<file path="config.mk">
export PLATFORM = ihp-sg13g2
export DESIGN_NAME = pid_channel_scheduler
export DESIGN_NICKNAME = d
export VERILOG_FILES = /design/src/rtl/pid_channel_scheduler.sv
export SDC_FILE = /design/constraint.sdc
export NUM_CORES = 2
export LEC_CHECK = 0
export BUFFER_PORTS_ARGS = -buffer_cell sg13g2_buf_2
export CAP_MARGIN = 25
export CORE_UTILIZATION = 45
export CTS_BUF_LIST = sg13g2_buf_8
export CTS_CLUSTER_SIZE = 8
export DETAILED_ROUTE_END_ITERATION = 16
export SYNTH_ARGS = -nofsm -noshare
export SYNTH_HDL_FRONTEND = slang
export SYNTH_SLANG_ARGS = --single-unit
</file>
<file path="constraint.sdc">
create_clock -name clk -period 8.35 [get_ports clk]
set_input_delay 0.4175 -clock clk [delete_from_list [all_inputs] [get_ports clk]]
set_output_delay 0.4175 -clock clk [all_outputs]
set_load 0.02 [all_outputs]
</file>
<file path="src/rtl/pid_channel_scheduler.sv">
// pid_channel_scheduler
// Shares one PID multiply/accumulate path across NCH motor channels.
// A free-running tick counter starts a sweep. At sweep start the scheduler
// snapshots every encoder value, every setpoint and the live gains. It then
// steps each channel through ERR, MP, MI, MD and WB, and pulses done.
//
// Ports:
//   clk, rst_n          clock, synchronous active-low reset
//   enc_flat [NCH*N]    signed encoder values, channel c at [c*N +: N]
//   set_flat [NCH*N]    signed setpoints, same packing
//   cfg_we/addr/data    gain write port (0=kp, 1=ki, 2=kd, 3=ignored)
//   pwm_flat [NCH*N]    saturated PWM per channel, same packing
//   busy                high while channels are being processed
//   done                one-cycle pulse at the end of a sweep
//   overrun             sticky, set when a tick arrives outside IDLE
//
// Optional build macro ANTIWINDUP_EN: when defined, the saturated PWM value
// is stored back into the integrator history in place of the raw accumulator.
module pid_channel_scheduler #(
  parameter int N        = 8,
  parameter int NCH      = 4,
  parameter int TICK_MAX = 55609,
  parameter int PWM_MAX  = 127
) (
  input  logic             clk,
  input  logic             rst_n,
  input  logic [NCH*N-1:0] enc_flat,
  input  logic [NCH*N-1:0] set_flat,
  input  logic             cfg_we,
  input  logic [1:0]       cfg_addr,
  input  logic [7:0]       cfg_data,
  output logic [NCH*N-1:0] pwm_flat,
  output logic             busy,
  output logic             done,
  output logic             overrun
);

  localparam int CW = (NCH > 1) ? $clog2(NCH) : 1;
  localparam int TW = (TICK_MAX > 0) ? $clog2(TICK_MAX + 1) : 1;
  localparam logic signed [31:0] PWM_LIM = 32'(PWM_MAX);

  typedef enum logic [2:0] {IDLE, ERR, MP, MI, MD, WB, DONE} state_t;

  state_t state, state_nxt;

  logic [TW-1:0] tick_cnt;
  logic          tick;
  logic [CW-1:0] ch;
  logic          last_ch;

  logic signed [7:0]  kp_live, ki_live, kd_live;
  logic signed [31:0] kp_w, ki_w, kd_w;
  logic signed [31:0] tgt [NCH];
  logic signed [31:0] act [NCH];
  logic signed [31:0] err, acc;
  logic signed [31:0] op_a, op_b, prod;

  logic signed [31:0] hist_acc [NCH];
  logic signed [31:0] e1 [NCH];
  logic signed [31:0] e2 [NCH];
  logic [N-1:0]       pwm [NCH];

  function automatic logic signed [31:0] sext_n(input logic [N-1:0] v);
    return {{(32-N){v[N-1]}}, v};
  endfunction

  function automatic logic signed [31:0] sext_8(input logic [7:0] v);
    return {{24{v[7]}}, v};
  endfunction

  // Clamp the accumulator into the unsigned PWM range 0..PWM_MAX.
  function automatic logic [N-1:0] sat_pwm(input logic signed [31:0] a);
    if (a < 0)
      return '0;
    else if (a > PWM_LIM)
      return PWM_LIM[N-1:0];
    else
      return a[N-1:0];
  endfunction

  // Control tick: counter wraps after TICK_MAX, tick marks the terminal count.
  assign tick = (tick_cnt == TW'(TICK_MAX));

  always_ff @(posedge clk) begin
    if (!rst_n)
      tick_cnt <= '0;
    else if (tick)
      tick_cnt <= '0;
    else
      tick_cnt <= tick_cnt + 1'b1;
  end

  // Live gain registers. The sweep runs on its own copies, so writes here
  // only affect the next sweep.
  always_ff @(posedge clk) begin
    if (!rst_n) begin
      kp_live <= 8'sd17;
      ki_live <= 8'sd14;
      kd_live <= 8'sd0;
    end else if (cfg_we) begin
      case (cfg_addr)
        2'd0:    kp_live <= cfg_data;
        2'd1:    ki_live <= cfg_data;
        2'd2:    kd_live <= cfg_data;
        default: ;
      endcase
    end
  end

  assign last_ch = (ch == CW'(NCH - 1));

  always_comb begin
    state_nxt = state;
    busy      = 1'b0;
    done      = 1'b0;
    case (state)
      IDLE: if (tick) state_nxt = ERR;
      ERR:  begin busy = 1'b1; state_nxt = MP; end
      MP:   begin busy = 1'b1; state_nxt = MI; end
      MI:   begin busy = 1'b1; state_nxt = MD; end
      MD:   begin busy = 1'b1; state_nxt = WB; end
      WB:   begin busy = 1'b1; state_nxt = last_ch ? DONE : ERR; end
      DONE: begin done = 1'b1; state_nxt = IDLE; end
      default: state_nxt = IDLE;
    endcase
  end

  // Shared multiplier: operand pair chosen by the current term.
  always_comb begin
    op_a = kp_w;
    op_b = err;
    case (state)
      MI:      begin op_a = ki_w; op_b = e1[ch]; end
      MD:      begin op_a = kd_w; op_b = e2[ch]; end
      default: ;
    endcase
  end

  assign prod = op_a * op_b;

  // Control state, per-channel history and PWM outputs.
  always_ff @(posedge clk) begin
    if (!rst_n) begin
      state   <= IDLE;
      ch      <= '0;
      overrun <= 1'b0;
      for (int c = 0; c < NCH; c++) begin
        hist_acc[c] <= '0;
        e1[c]       <= '0;
        e2[c]       <= '0;
        pwm[c]      <= '0;
      end
    end else begin
      state <= state_nxt;
      if (tick && state != IDLE)
        overrun <= 1'b1;
      if (state == IDLE && tick)
        ch <= '0;
      if (state == WB) begin
        e2[ch]  <= e1[ch];
        e1[ch]  <= err;
        pwm[ch] <= sat_pwm(acc);
`ifdef ANTIWINDUP_EN
        hist_acc[ch] <= {{(32-N){1'b0}}, sat_pwm(acc)};
`else
        hist_acc[ch] <= acc;
`endif
        if (!last_ch)
          ch <= ch + 1'b1;
      end
    end
  end

  // Snapshot and arithmetic datapath. These registers are always loaded
  // before use within a sweep, so they carry no reset.
  always_ff @(posedge clk) begin
    if (state == IDLE && tick) begin
      for (int c = 0; c < NCH; c++) begin
        tgt[c] <= sext_n(set_flat[c*N +: N]);
        act[c] <= sext_n(enc_flat[c*N +: N]);
      end
      kp_w <= sext_8(kp_live);
      ki_w <= sext_8(ki_live);
      kd_w <= sext_8(kd_live);
    end
    case (state)
      ERR:     err <= tgt[ch] - act[ch];
      MP:      acc <= hist_acc[ch] + prod;
      MI:      acc <= acc - prod;
      MD:      acc <= acc + prod;
      default: ;
    endcase
  end

  for (genvar g = 0; g < NCH; g++) begin : g_pwm
    assign pwm_flat[g*N +: N] = pwm[g];
  end

endmodule

</file>
<file path="ihp-sg13g2_excerpts/config.mk">
# From ihp-sg13g2/config.mk (excerpt)
# A value set with ?= is a default, which the design's own settings replace.
export DONT_USE_CELLS += \
sg13g2_lgcp_1 \
sg13g2_sighold \
sg13g2_slgcp_1 \
sg13g2_dfrbp_2
export CORE_MARGIN ?= 17.5
export PLACE_DENSITY ?= 0.65
export MIN_ROUTING_LAYER    ?= Metal2
export MAX_ROUTING_LAYER    ?= Metal5
</file>
<file path="ihp-sg13g2_excerpts/tech.lef">
# From ihp-sg13g2/lef/sg13g2_tech.lef (excerpt)
LAYER Metal1
  TYPE ROUTING ;
  DIRECTION HORIZONTAL ;
  PITCH 0.42 ;
  WIDTH 0.16 ;
END Metal1
LAYER Metal2
  TYPE ROUTING ;
  DIRECTION VERTICAL ;
  PITCH 0.48 ;
  WIDTH 0.20 ;
END Metal2
LAYER Metal3
  TYPE ROUTING ;
  DIRECTION HORIZONTAL ;
  PITCH 0.42 ;
  WIDTH 0.20 ;
END Metal3
LAYER Metal4
  TYPE ROUTING ;
  DIRECTION VERTICAL ;
  PITCH 0.48 ;
  WIDTH 0.20 ;
END Metal4
LAYER Metal5
  TYPE ROUTING ;
  DIRECTION HORIZONTAL ;
  PITCH 0.42 ;
  WIDTH 0.20 ;
END Metal5
# From ihp-sg13g2/lef/sg13g2_stdcell.lef (excerpt)
SITE CoreSite
  CLASS CORE ;
  SIZE 0.48 BY 3.78 ;
END CoreSite
</file>
<file path="ihp-sg13g2_excerpts/setRC.tcl">
# From ihp-sg13g2/setRC.tcl (excerpt)
# kohm/um and pF/um, for estimates until the routed wires are extracted.
set_layer_rc -layer Metal2 -resistance 2.53519E-03 -capacitance 1.69121E-04
set_layer_rc -layer Metal3 -resistance 1.54329E-03 -capacitance 1.82832E-04
set_layer_rc -layer Metal4 -resistance 6.31424E-04 -capacitance 1.66454E-04
set_layer_rc -layer Metal5 -resistance 6.84051E-04 -capacitance 8.57431E-05
set_wire_rc -signal -resistance 2.07259E-03 -capacitance 1.73072E-04
set_wire_rc -clock -resistance 2.48603E-03 -capacitance 1.44812E-04
</file>
<file path="ihp-sg13g2_excerpts/cells.lib">
/* Parts of the Liberty data used for synthesis and timing (excerpt, values as in the source).
   Cells: for some kinds of gate, the type with the most total area after synthesis. Some cells of
   the worst setup path after layout are included. Delay tables are given for some arcs of that
   path. Where several tables fit an arc's edges, the slowest sets its delay; tables that set no
   delay on this path are left out. Further tables are examples, with their first few index points
   only. Everything else is left out. */
/* ihp-sg13g2/lib/sg13g2_stdcell_typ_1p20V_25C.lib */
library (sg13g2_stdcell_typ_1p20V_25C) {
  delay_model : table_lookup;
  capacitive_load_unit (1,pf);
  leakage_power_unit : "1pW";
  time_unit : "1ns";
  voltage_unit : "1V";
  nom_temperature : 25;
  nom_voltage : 1.2;
  operating_conditions (sg13g2_stdcell_typ_1p20V_25C) {
    process : 1;
    temperature : 25;
    voltage : 1.2;
  }
  lu_table_template (TIMING_DELAY_7x7ds1) {
    variable_1 : input_net_transition;
    variable_2 : total_output_net_capacitance;
  }
  power_lut_template (passive_POWER_7x1ds1) {
    variable_1 : input_transition_time;
  }
  cell (sg13g2_a21o_1) {
    area : 12.7008;
    pin (X) {
      direction : "output";
      function : "((A1*A2)+B1)";
      timing () {
        related_pin : "A1";
        timing_sense : positive_unate;
        timing_type : combinational;
        when : "!B1";
        cell_fall (TIMING_DELAY_7x7ds1) {
          index_1 ("0.0186, 0.0966, 0.174, 0.3294, 0.6408, 1.263, 2.5074");
          index_2 ("0.001, 0.0234, 0.039, 0.0648, 0.108, 0.18, 0.3");
          values ( \
            "0.0920313, 0.15567, 0.191379, 0.249237, 0.345431, 0.50541, 0.771917", \
            "0.121914, 0.18623, 0.222115, 0.27992, 0.376049, 0.536137, 0.802504", \
            "0.142003, 0.208081, 0.244239, 0.302252, 0.39852, 0.558587, 0.824769", \
            "0.171254, 0.24099, 0.277612, 0.336056, 0.432499, 0.592608, 0.85904", \
            "0.209216, 0.28636, 0.324124, 0.382978, 0.479533, 0.63979, 0.906487", \
            "0.254496, 0.345753, 0.386177, 0.447115, 0.543385, 0.703412, 0.970003", \
            "0.310362, 0.422948, 0.468375, 0.53322, 0.633791, 0.795325, 1.06228" \
          );
        }
      }
    }
    pin (A1) {
      direction : "input";
      capacitance : 0.00271758;
    }
    pin (A2) {
      direction : "input";
      capacitance : 0.00280734;
    }
    pin (B1) {
      direction : "input";
      capacitance : 0.00263163;
    }
  }
  cell (sg13g2_a21oi_1) {
    area : 9.072;
    cell_leakage_power : 114.477;
    pin (Y) {
      direction : "output";
      function : "!((A1*A2)+B1)";
    }
    pin (A1) {
      direction : "input";
      capacitance : 0.00301392;
    }
    pin (A2) {
      direction : "input";
      capacitance : 0.00304949;
    }
    pin (B1) {
      direction : "input";
      capacitance : 0.00287829;
    }
  }
  cell (sg13g2_dfrbpq_1) {
    area : 48.9888;
    cell_leakage_power : 510.516;
    pin (Q) {
      direction : "output";
      function : "IQ";
    }
    pin (CLK) {
      direction : "input";
      capacitance : 0.00276968;
      internal_power () {
        rise_power (passive_POWER_7x1ds1) {
          index_1 ("0.0186, 0.0966");
          values ( \
            "0.0110468, 0.0106605" \
          );
        }
      }
    }
    pin (D) {
      direction : "input";
      capacitance : 0.00141962;
    }
    pin (RESET_B) {
      direction : "input";
      capacitance : 0.00508666;
    }
    ff (IQ,IQN) {
      clear : "RESET_B'";
      clocked_on : "CLK";
      next_state : "D";
    }
  }
  cell (sg13g2_mux4_1) {
    area : 38.1024;
    pin (X) {
      direction : "output";
      function : "(A0*(!S0*!S1))+(A1*(S0*!S1))+(A2*(!S0*S1))+(A3*(S0*S1))";
      timing () {
        related_pin : "S0";
        timing_sense : negative_unate;
        timing_type : combinational;
        when : "(A2 * !A3 * S1)";
        cell_fall (TIMING_DELAY_7x7ds1) {
          index_1 ("0.0186, 0.0966, 0.174, 0.3294, 0.6408, 1.263, 2.5074");
          index_2 ("0.001, 0.0234, 0.039, 0.0648, 0.108, 0.18, 0.3");
          values ( \
            "0.194835, 0.275779, 0.316005, 0.376246, 0.473544, 0.633285, 0.898353", \
            "0.234428, 0.315231, 0.355565, 0.416041, 0.513167, 0.672991, 0.938279", \
            "0.259685, 0.3404, 0.380296, 0.440952, 0.538142, 0.697789, 0.963171", \
            "0.296848, 0.377372, 0.417106, 0.477745, 0.574825, 0.734406, 0.999884", \
            "0.352369, 0.433161, 0.472763, 0.533236, 0.630368, 0.789764, 1.05485", \
            "0.432988, 0.514317, 0.554269, 0.61458, 0.711835, 0.871289, 1.13639", \
            "0.545097, 0.628162, 0.66899, 0.729649, 0.827378, 0.987331, 1.25271" \
          );
        }
      }
    }
    pin (A0) {
      direction : "input";
      capacitance : 0.0027824;
    }
    pin (A1) {
      direction : "input";
      capacitance : 0.00275974;
    }
    pin (A2) {
      direction : "input";
      capacitance : 0.00278105;
    }
    pin (A3) {
      direction : "input";
      capacitance : 0.00284281;
    }
    pin (S0) {
      direction : "input";
      capacitance : 0.00824878;
    }
    pin (S1) {
      direction : "input";
      capacitance : 0.00501805;
    }
  }
  cell (sg13g2_nand2_1) {
    area : 7.2576;
    cell_leakage_power : 81.2456;
    pin (Y) {
      direction : "output";
      function : "!(A*B)";
    }
    pin (A) {
      direction : "input";
      capacitance : 0.00288593;
    }
    pin (B) {
      direction : "input";
      capacitance : 0.00297812;
    }
  }
  cell (sg13g2_o21ai_1) {
    area : 9.072;
    cell_leakage_power : 126.64;
    pin (Y) {
      direction : "output";
      function : "!((A1+A2)*B1)";
    }
    pin (A1) {
      direction : "input";
      capacitance : 0.00337155;
    }
    pin (A2) {
      direction : "input";
      capacitance : 0.0033406;
    }
    pin (B1) {
      direction : "input";
      capacitance : 0.00320963;
    }
  }
  cell (sg13g2_xnor2_1) {
    area : 14.5152;
    cell_leakage_power : 194.767;
    pin (Y) {
      direction : "output";
      function : "!(A^B)";
      timing () {
        related_pin : "A";
        timing_sense : positive_unate;
        timing_type : combinational;
        when : "B";
        cell_rise (TIMING_DELAY_7x7ds1) {
          index_1 ("0.0186, 0.0966, 0.174, 0.3294, 0.6408, 1.263, 2.5074");
          index_2 ("0.001, 0.0234, 0.039, 0.0648, 0.108, 0.18, 0.3");
          values ( \
            "0.0729248, 0.140903, 0.184162, 0.255574, 0.375121, 0.574498, 0.906366", \
            "0.10391, 0.172873, 0.216345, 0.287862, 0.407449, 0.606753, 0.939012", \
            "0.125105, 0.195179, 0.238819, 0.31038, 0.43007, 0.62939, 0.961544", \
            "0.155739, 0.228027, 0.271689, 0.343391, 0.463161, 0.66248, 0.994477", \
            "0.198068, 0.277419, 0.320882, 0.392566, 0.512153, 0.711541, 1.04369", \
            "0.25358, 0.345386, 0.390384, 0.462101, 0.581458, 0.78095, 1.11214", \
            "0.325783, 0.438232, 0.486742, 0.560578, 0.68154, 0.882217, 1.21422" \
          );
        }
      }
    }
    pin (A) {
      direction : "input";
      capacitance : 0.00562179;
    }
    pin (B) {
      direction : "input";
      capacitance : 0.00508831;
    }
  }
}
</file>
=== The excerpt's cells in the synthesized netlist ===
{| class="wikitable"
|+ Cells by type
! cell !! number !! area of all instances (sq um)
|-
| dfrbpq_1 || 419 || 20526.3
|-
| xnor2_1 || 487 || 7068.9
|-
| o21ai_1 || 595 || 5397.8
|-
| nand2_1 || 708 || 5138.4
|-
| a21oi_1 || 365 || 3311.3
|-
| mux4_1 || 68 || 2591.0
|-
| a21o_1 || 121 || 1536.8
|-
| types not in the excerpt (36) || 2568 || 26213.2
|-
| total || 5331 || 71783.7
|}

=== Slew, load and delay along the final worst setup path ===
Extracted parasitics: loads include the wires, and delays are computed at the effective capacitance, not at the whole load.

* Path kind: flip-flop to flip-flop
* Launch clock arrival: 0.3269 ns

{| class="wikitable"
|+ Arc by arc
! cell !! pins !! edge in and out !! wire delay to the input (ns) !! input slew (ns) !! load (pF) !! arc delay (ns)
|-
| dfrbpq_1 || CLK -> Q || rise -> rise || 0.0000 || 0.0334 || 0.0472 || 0.2944
|-
| buf_1 || A -> X || rise -> rise || 0.0003 || 0.1960 || 0.0688 || 0.3013
|-
| mux4_1 || S0 -> X || rise -> fall || 0.0007 || 0.2837 || 0.0097 || 0.3170
|-
| nand3_1 || C -> Y || fall -> rise || 0.0001 || 0.0613 || 0.0045 || 0.0592
|-
| nand3b_1 || C -> Y || rise -> fall || 0.0000 || 0.0474 || 0.0448 || 0.3344
|-
| buf_1 || A -> X || fall -> fall || 0.0025 || 0.3851 || 0.0263 || 0.2087
|-
| buf_1 || A -> X || fall -> fall || 0.0000 || 0.0916 || 0.0387 || 0.1736
|-
| nor3_1 || A -> Y || fall -> rise || 0.0014 || 0.1253 || 0.0305 || 0.3729
|-
| nor2_1 || B -> Y || rise -> fall || 0.0004 || 0.4050 || 0.0418 || 0.2942
|-
| o21ai_1 || B1 -> Y || fall -> rise || 0.0003 || 0.2102 || 0.0070 || 0.1014
|-
| xor2_1 || B -> X || rise -> rise || 0.0000 || 0.1174 || 0.0120 || 0.1762
|-
| xnor2_1 || A -> Y || rise -> rise || 0.0001 || 0.1245 || 0.0060 || 0.1269
|-
| (+20 left out) || n/a || n/a || n/a || n/a || n/a || n/a
|-
| o21ai_1 || A2 -> Y || rise -> fall || 0.0002 || 0.1198 || 0.0201 || 0.1607
|-
| a22oi_1 || A1 -> Y || fall -> rise || 0.0002 || 0.1352 || 0.0232 || 0.2313
|-
| o21ai_1 || A2 -> Y || rise -> fall || 0.0003 || 0.2238 || 0.0034 || 0.0942
|-
| a21o_2 || A2 -> X || fall -> fall || 0.0000 || 0.0561 || 0.0119 || 0.1594
|-
| a21oi_2 || A2 -> Y || fall -> rise || 0.0001 || 0.0427 || 0.0082 || 0.0808
|-
| o21ai_1 || A2 -> Y || rise -> fall || 0.0001 || 0.0629 || 0.0206 || 0.1410
|-
| o21ai_1 || A1 -> Y || fall -> rise || 0.0001 || 0.1526 || 0.0083 || 0.1635
|-
| nand3_1 || C -> Y || rise -> fall || 0.0001 || 0.1232 || 0.0088 || 0.1391
|-
| a21o_1 || A1 -> X || fall -> fall || 0.0001 || 0.1040 || 0.0032 || 0.1301
|-
| a21o_1 || B1 -> X || fall -> fall || 0.0000 || 0.0439 || 0.0045 || 0.1108
|-
| a221oi_1 || B1 -> Y || fall -> rise || 0.0000 || 0.0314 || 0.0040 || 0.1266
|-
| a21o_1 || B1 -> X || rise -> rise || 0.0000 || 0.1210 || 0.0025 || 0.0983
|}

* Arrival: 7.9848 ns
* Data required time: 8.5672 ns
* Path slack: 0.5824 ns

==> flow_metrics.tcl <==
set metrics [dict create \
    setup_ws_ns 0.582 \
    grt_pass1_vias 35700 \
    status "complete, no violations" \
    worst_ep_arrival_time_ns 7.98 \
    crit_required_ns 8.57 \
    drt_iter0_markers 2453 \
    grt_overflow_total 0 \
    yosys.area_share.simple_pct 20.9 \
    drc 0 \
    postLayoutCoreUtil_pct 47.2 \
    ys_seq_area_share_pct 28.6 \
    clk_latency_ns 0.33 \
    synth_compound_area_share_pct 19.7 \
    period_share_pct 93.0 \
    crit_fanout 8 \
    yosys.area.top_type "dfrbpq_1" \
    die_h_um 434 \
    min-delay-path-class "in -> reg" \
    grt_max_degree 9 \
    core-area_mm2 0.158 \
    finalWirelength_mm 157 \
    synth_top_area_share_pct 28.6 \
    postRouteAntennaNets 0 \
    synthMuxAreaShare_pct 6.84 \
    netlist_instances 5331 \
    dieWidth_um 434 \
    syn_avg_cell_area_um2 13.5 \
    grt_pass1_wl_mm 241 \
    cts_tree "done" \
    cts-root-buf "buf_8" \
    ctsHoldBuffers 0 \
    critPathMaxStageDelay_ns 0.37 \
    avgRoutedWirePerCell_um 27.1 \
    drtPass1Iterations 5 \
    cellLeakagePower_nw 5480 \
    dieArea_mm2 0.189 \
    ir_drop_uv 5730 \
    place_ws_ns 0.252 \
    nWellTaps 0 \
    cpMostUsedCell "o21ai_1" \
    gr-usage-all-layers_pct 10.4 \
    start_kind "flop" \
    synth_area_leaders "dfrbpq_1 (29%), xnor2_1 (9.8%), o21ai_1 (7.5%), nand2_1 (7.2%), a21oi_1 (4.6%)" \
    h-tree-depth 3 \
    boundaryPins 112 \
    num_antenna_cells 0 \
    clock.fmax_mhz 129 \
    vias 37000 \
    synth-xor-area-share_pct 13.1 \
    final-max-slew-violation-count 0 \
    yosysWarnings 1 \
    totalPowerFinal_w 0.00473 \
    viasPerCell 6.40 \
    crit_type "reg -> reg" \
    rows 105 \
    slowest_stage "nor3_1" \
    finalNetCount 5858 \
    synth_comb_area_leader "simple AND/OR/NAND/NOR gates" \
    cts_made_buffers 62 \
    final.setup.tns_ns 0 \
    start_util_pct 45.3 \
    clock_sinks 419 \
    slew_headroom_pct 66.2 \
    cts_max_path_buffers 3 \
    clk_pin_slew_ns 0.04 \
    antenna_found_initial 0 \
    final.min_clock_period_ns 7.77 \
    hold_viol_final 0 \
    drive_gt1_share_pct 4.41 \
    yosys_register_bits 419 \
    clock_skew_ns 0.0150 \
    hold_slack_ns 0.280 \
    end_kind "flop" \
    drv_fanout 0 \
    hpwlAfterDp_mm 127 \
    worstMarginPinSlew_ns 0.848 \
    synth_cell_types 43 \
    setup-violations-final 0 \
    synth.cell_area_mm2 0.0718 \
    p_per_area_mw_per_mm2 63.3 \
    area_delta_synth_final_pct 4.18 \
    gp_congestion 0.561 \
    rsz0062_at_grt "yes" \
    max-cap-violations 0 \
    port_buffers 107 \
]
-- sequential cells by signal (all words and copies together), names as in the netlist, 8 cells and up --
name and cells:
e1 36, e2 52, hist_acc 128, err 9
acc 32, kd_live 8, pwm 28, ki_live 8
ki_w 8, act 32, tgt 32, tick_cnt 16
kp_live 8, kp_w 8, kd_w 8
-- worst max-delay path: cells and delay by family (launching register included) --
| family | cells | cell delay (ns) |
|---|---|---|
| buffers and inverters | 4 | 0.87 |
| flip-flops | 1 | 0.29 |
| AND/OR/NAND/NOR | 8 | 1.53 |
| AO/OA/AOI/OAI | 22 | 3.22 |
| multiplexers | 1 | 0.32 |
| XOR/XNOR | 8 | 1.41 |
-- cells in the final DEF, fill, tap and decap left out, types with 4 or more instances in the layout --
cell type  count
a21o_1       121
a21oi_1      365
a21oi_2       10
a221oi_1     124
a22oi_1      177
and2_1       110
and3_1        27
and3_2         5
and4_1        11
buf_1        487
buf_2        133
buf_8         76
dfrbpq_1     419
inv_1        198
mux2_1       128
mux4_1        68
nand2_1      708
nand2_2        4
nand2b_1     108
nand3_1      118
nand3b_1      31
nand4_1       52
nor2_1       382
nor2_2         9
nor2b_1       49
nor3_1        75
nor3_2         7
nor4_1        25
o21ai_1      595
or2_1         48
or3_1         26
or4_1          4
tiehi        419
tielo          4
xnor2_1      487
xor2_1       163
-- cells by family after synthesis --
logic type / after synthesis
AO/OA/AOI/OAI: 1393
XOR/XNOR: 650
buffers and inverters: 869
flip-flops: 419
multiplexers: 196
other: 2
AND/OR/NAND/NOR: 1802
-- through the flow --
step	instances	instance area, µm²
after floorplan	5752	74800
after global placement	5632	72400
after detailed placement	5632	72400
after CTS	5699	73900
after global routing	5784	74800
final	5784	74800
-- final timing paths --
| path | start | slack (ns) | depth (start not counted) | end |
|---|---|---|---|---|
| min | enc_flat[21] | 0.28 | 2 | act[2][5] |
| max reg2reg | ch[1] | 0.58 | 43 | acc[31] |
| max | ch[1] | 0.58 | 43 | acc[31] |
| min reg2reg | hist_acc[0][29] | 0.29 | 2 | hist_acc[0][29] |
-- cell type report --
type                            instances  area [µm²]
Clock inverter                          2        16.3
Inverter                              200        1100
Sequential cell                       419       20500
Tie cell                              423        3070
Timing Repair Buffer                  634        5040
Fill cell                            9682       83500
Multi-Input combinational cell       4041       43500
Clock buffer                           65        1530
-- synthesized netlist by cell type, drive strengths merged --
master,number
or4,4
nor2b,50
inv,200
nor4,27
or2,48
tiehi,1
and2,110
a221oi,124
or3,26
xor2,163
a21o,122
and3,32
nand2b,108
nand3b,31
mux2,128
dfrbpq,419
and4,11
nand4,52
xnor2,487
tielo,1
nor3,82
nor2,391
nand2,712
a22oi,177
nand3,118
a21oi,375
mux4,68
o21ai,595
buf,669
-- power by group --
part,switching (W),total (W),internal (W)
clock network,0.000503,0.00108,0.000574
registers,0.0000820,0.00290,0.00282
logic,0.000518,0.000748,0.000229
-- layer usage --
layer	track usage [%]	vias up	wire, µm
Metal5	0.0664	-	571
Metal4	0.455	53	8920
Metal3	17.1	1272	70700
Metal2	24.9	16800	76300
Metal1	-	18800	-
-- timing repair --
action	CTS	global route
endpoints found under the setup margin	0	6
setup buffers	0	85
resized for setup	0	4
Power figures use the tool's default switching activity.
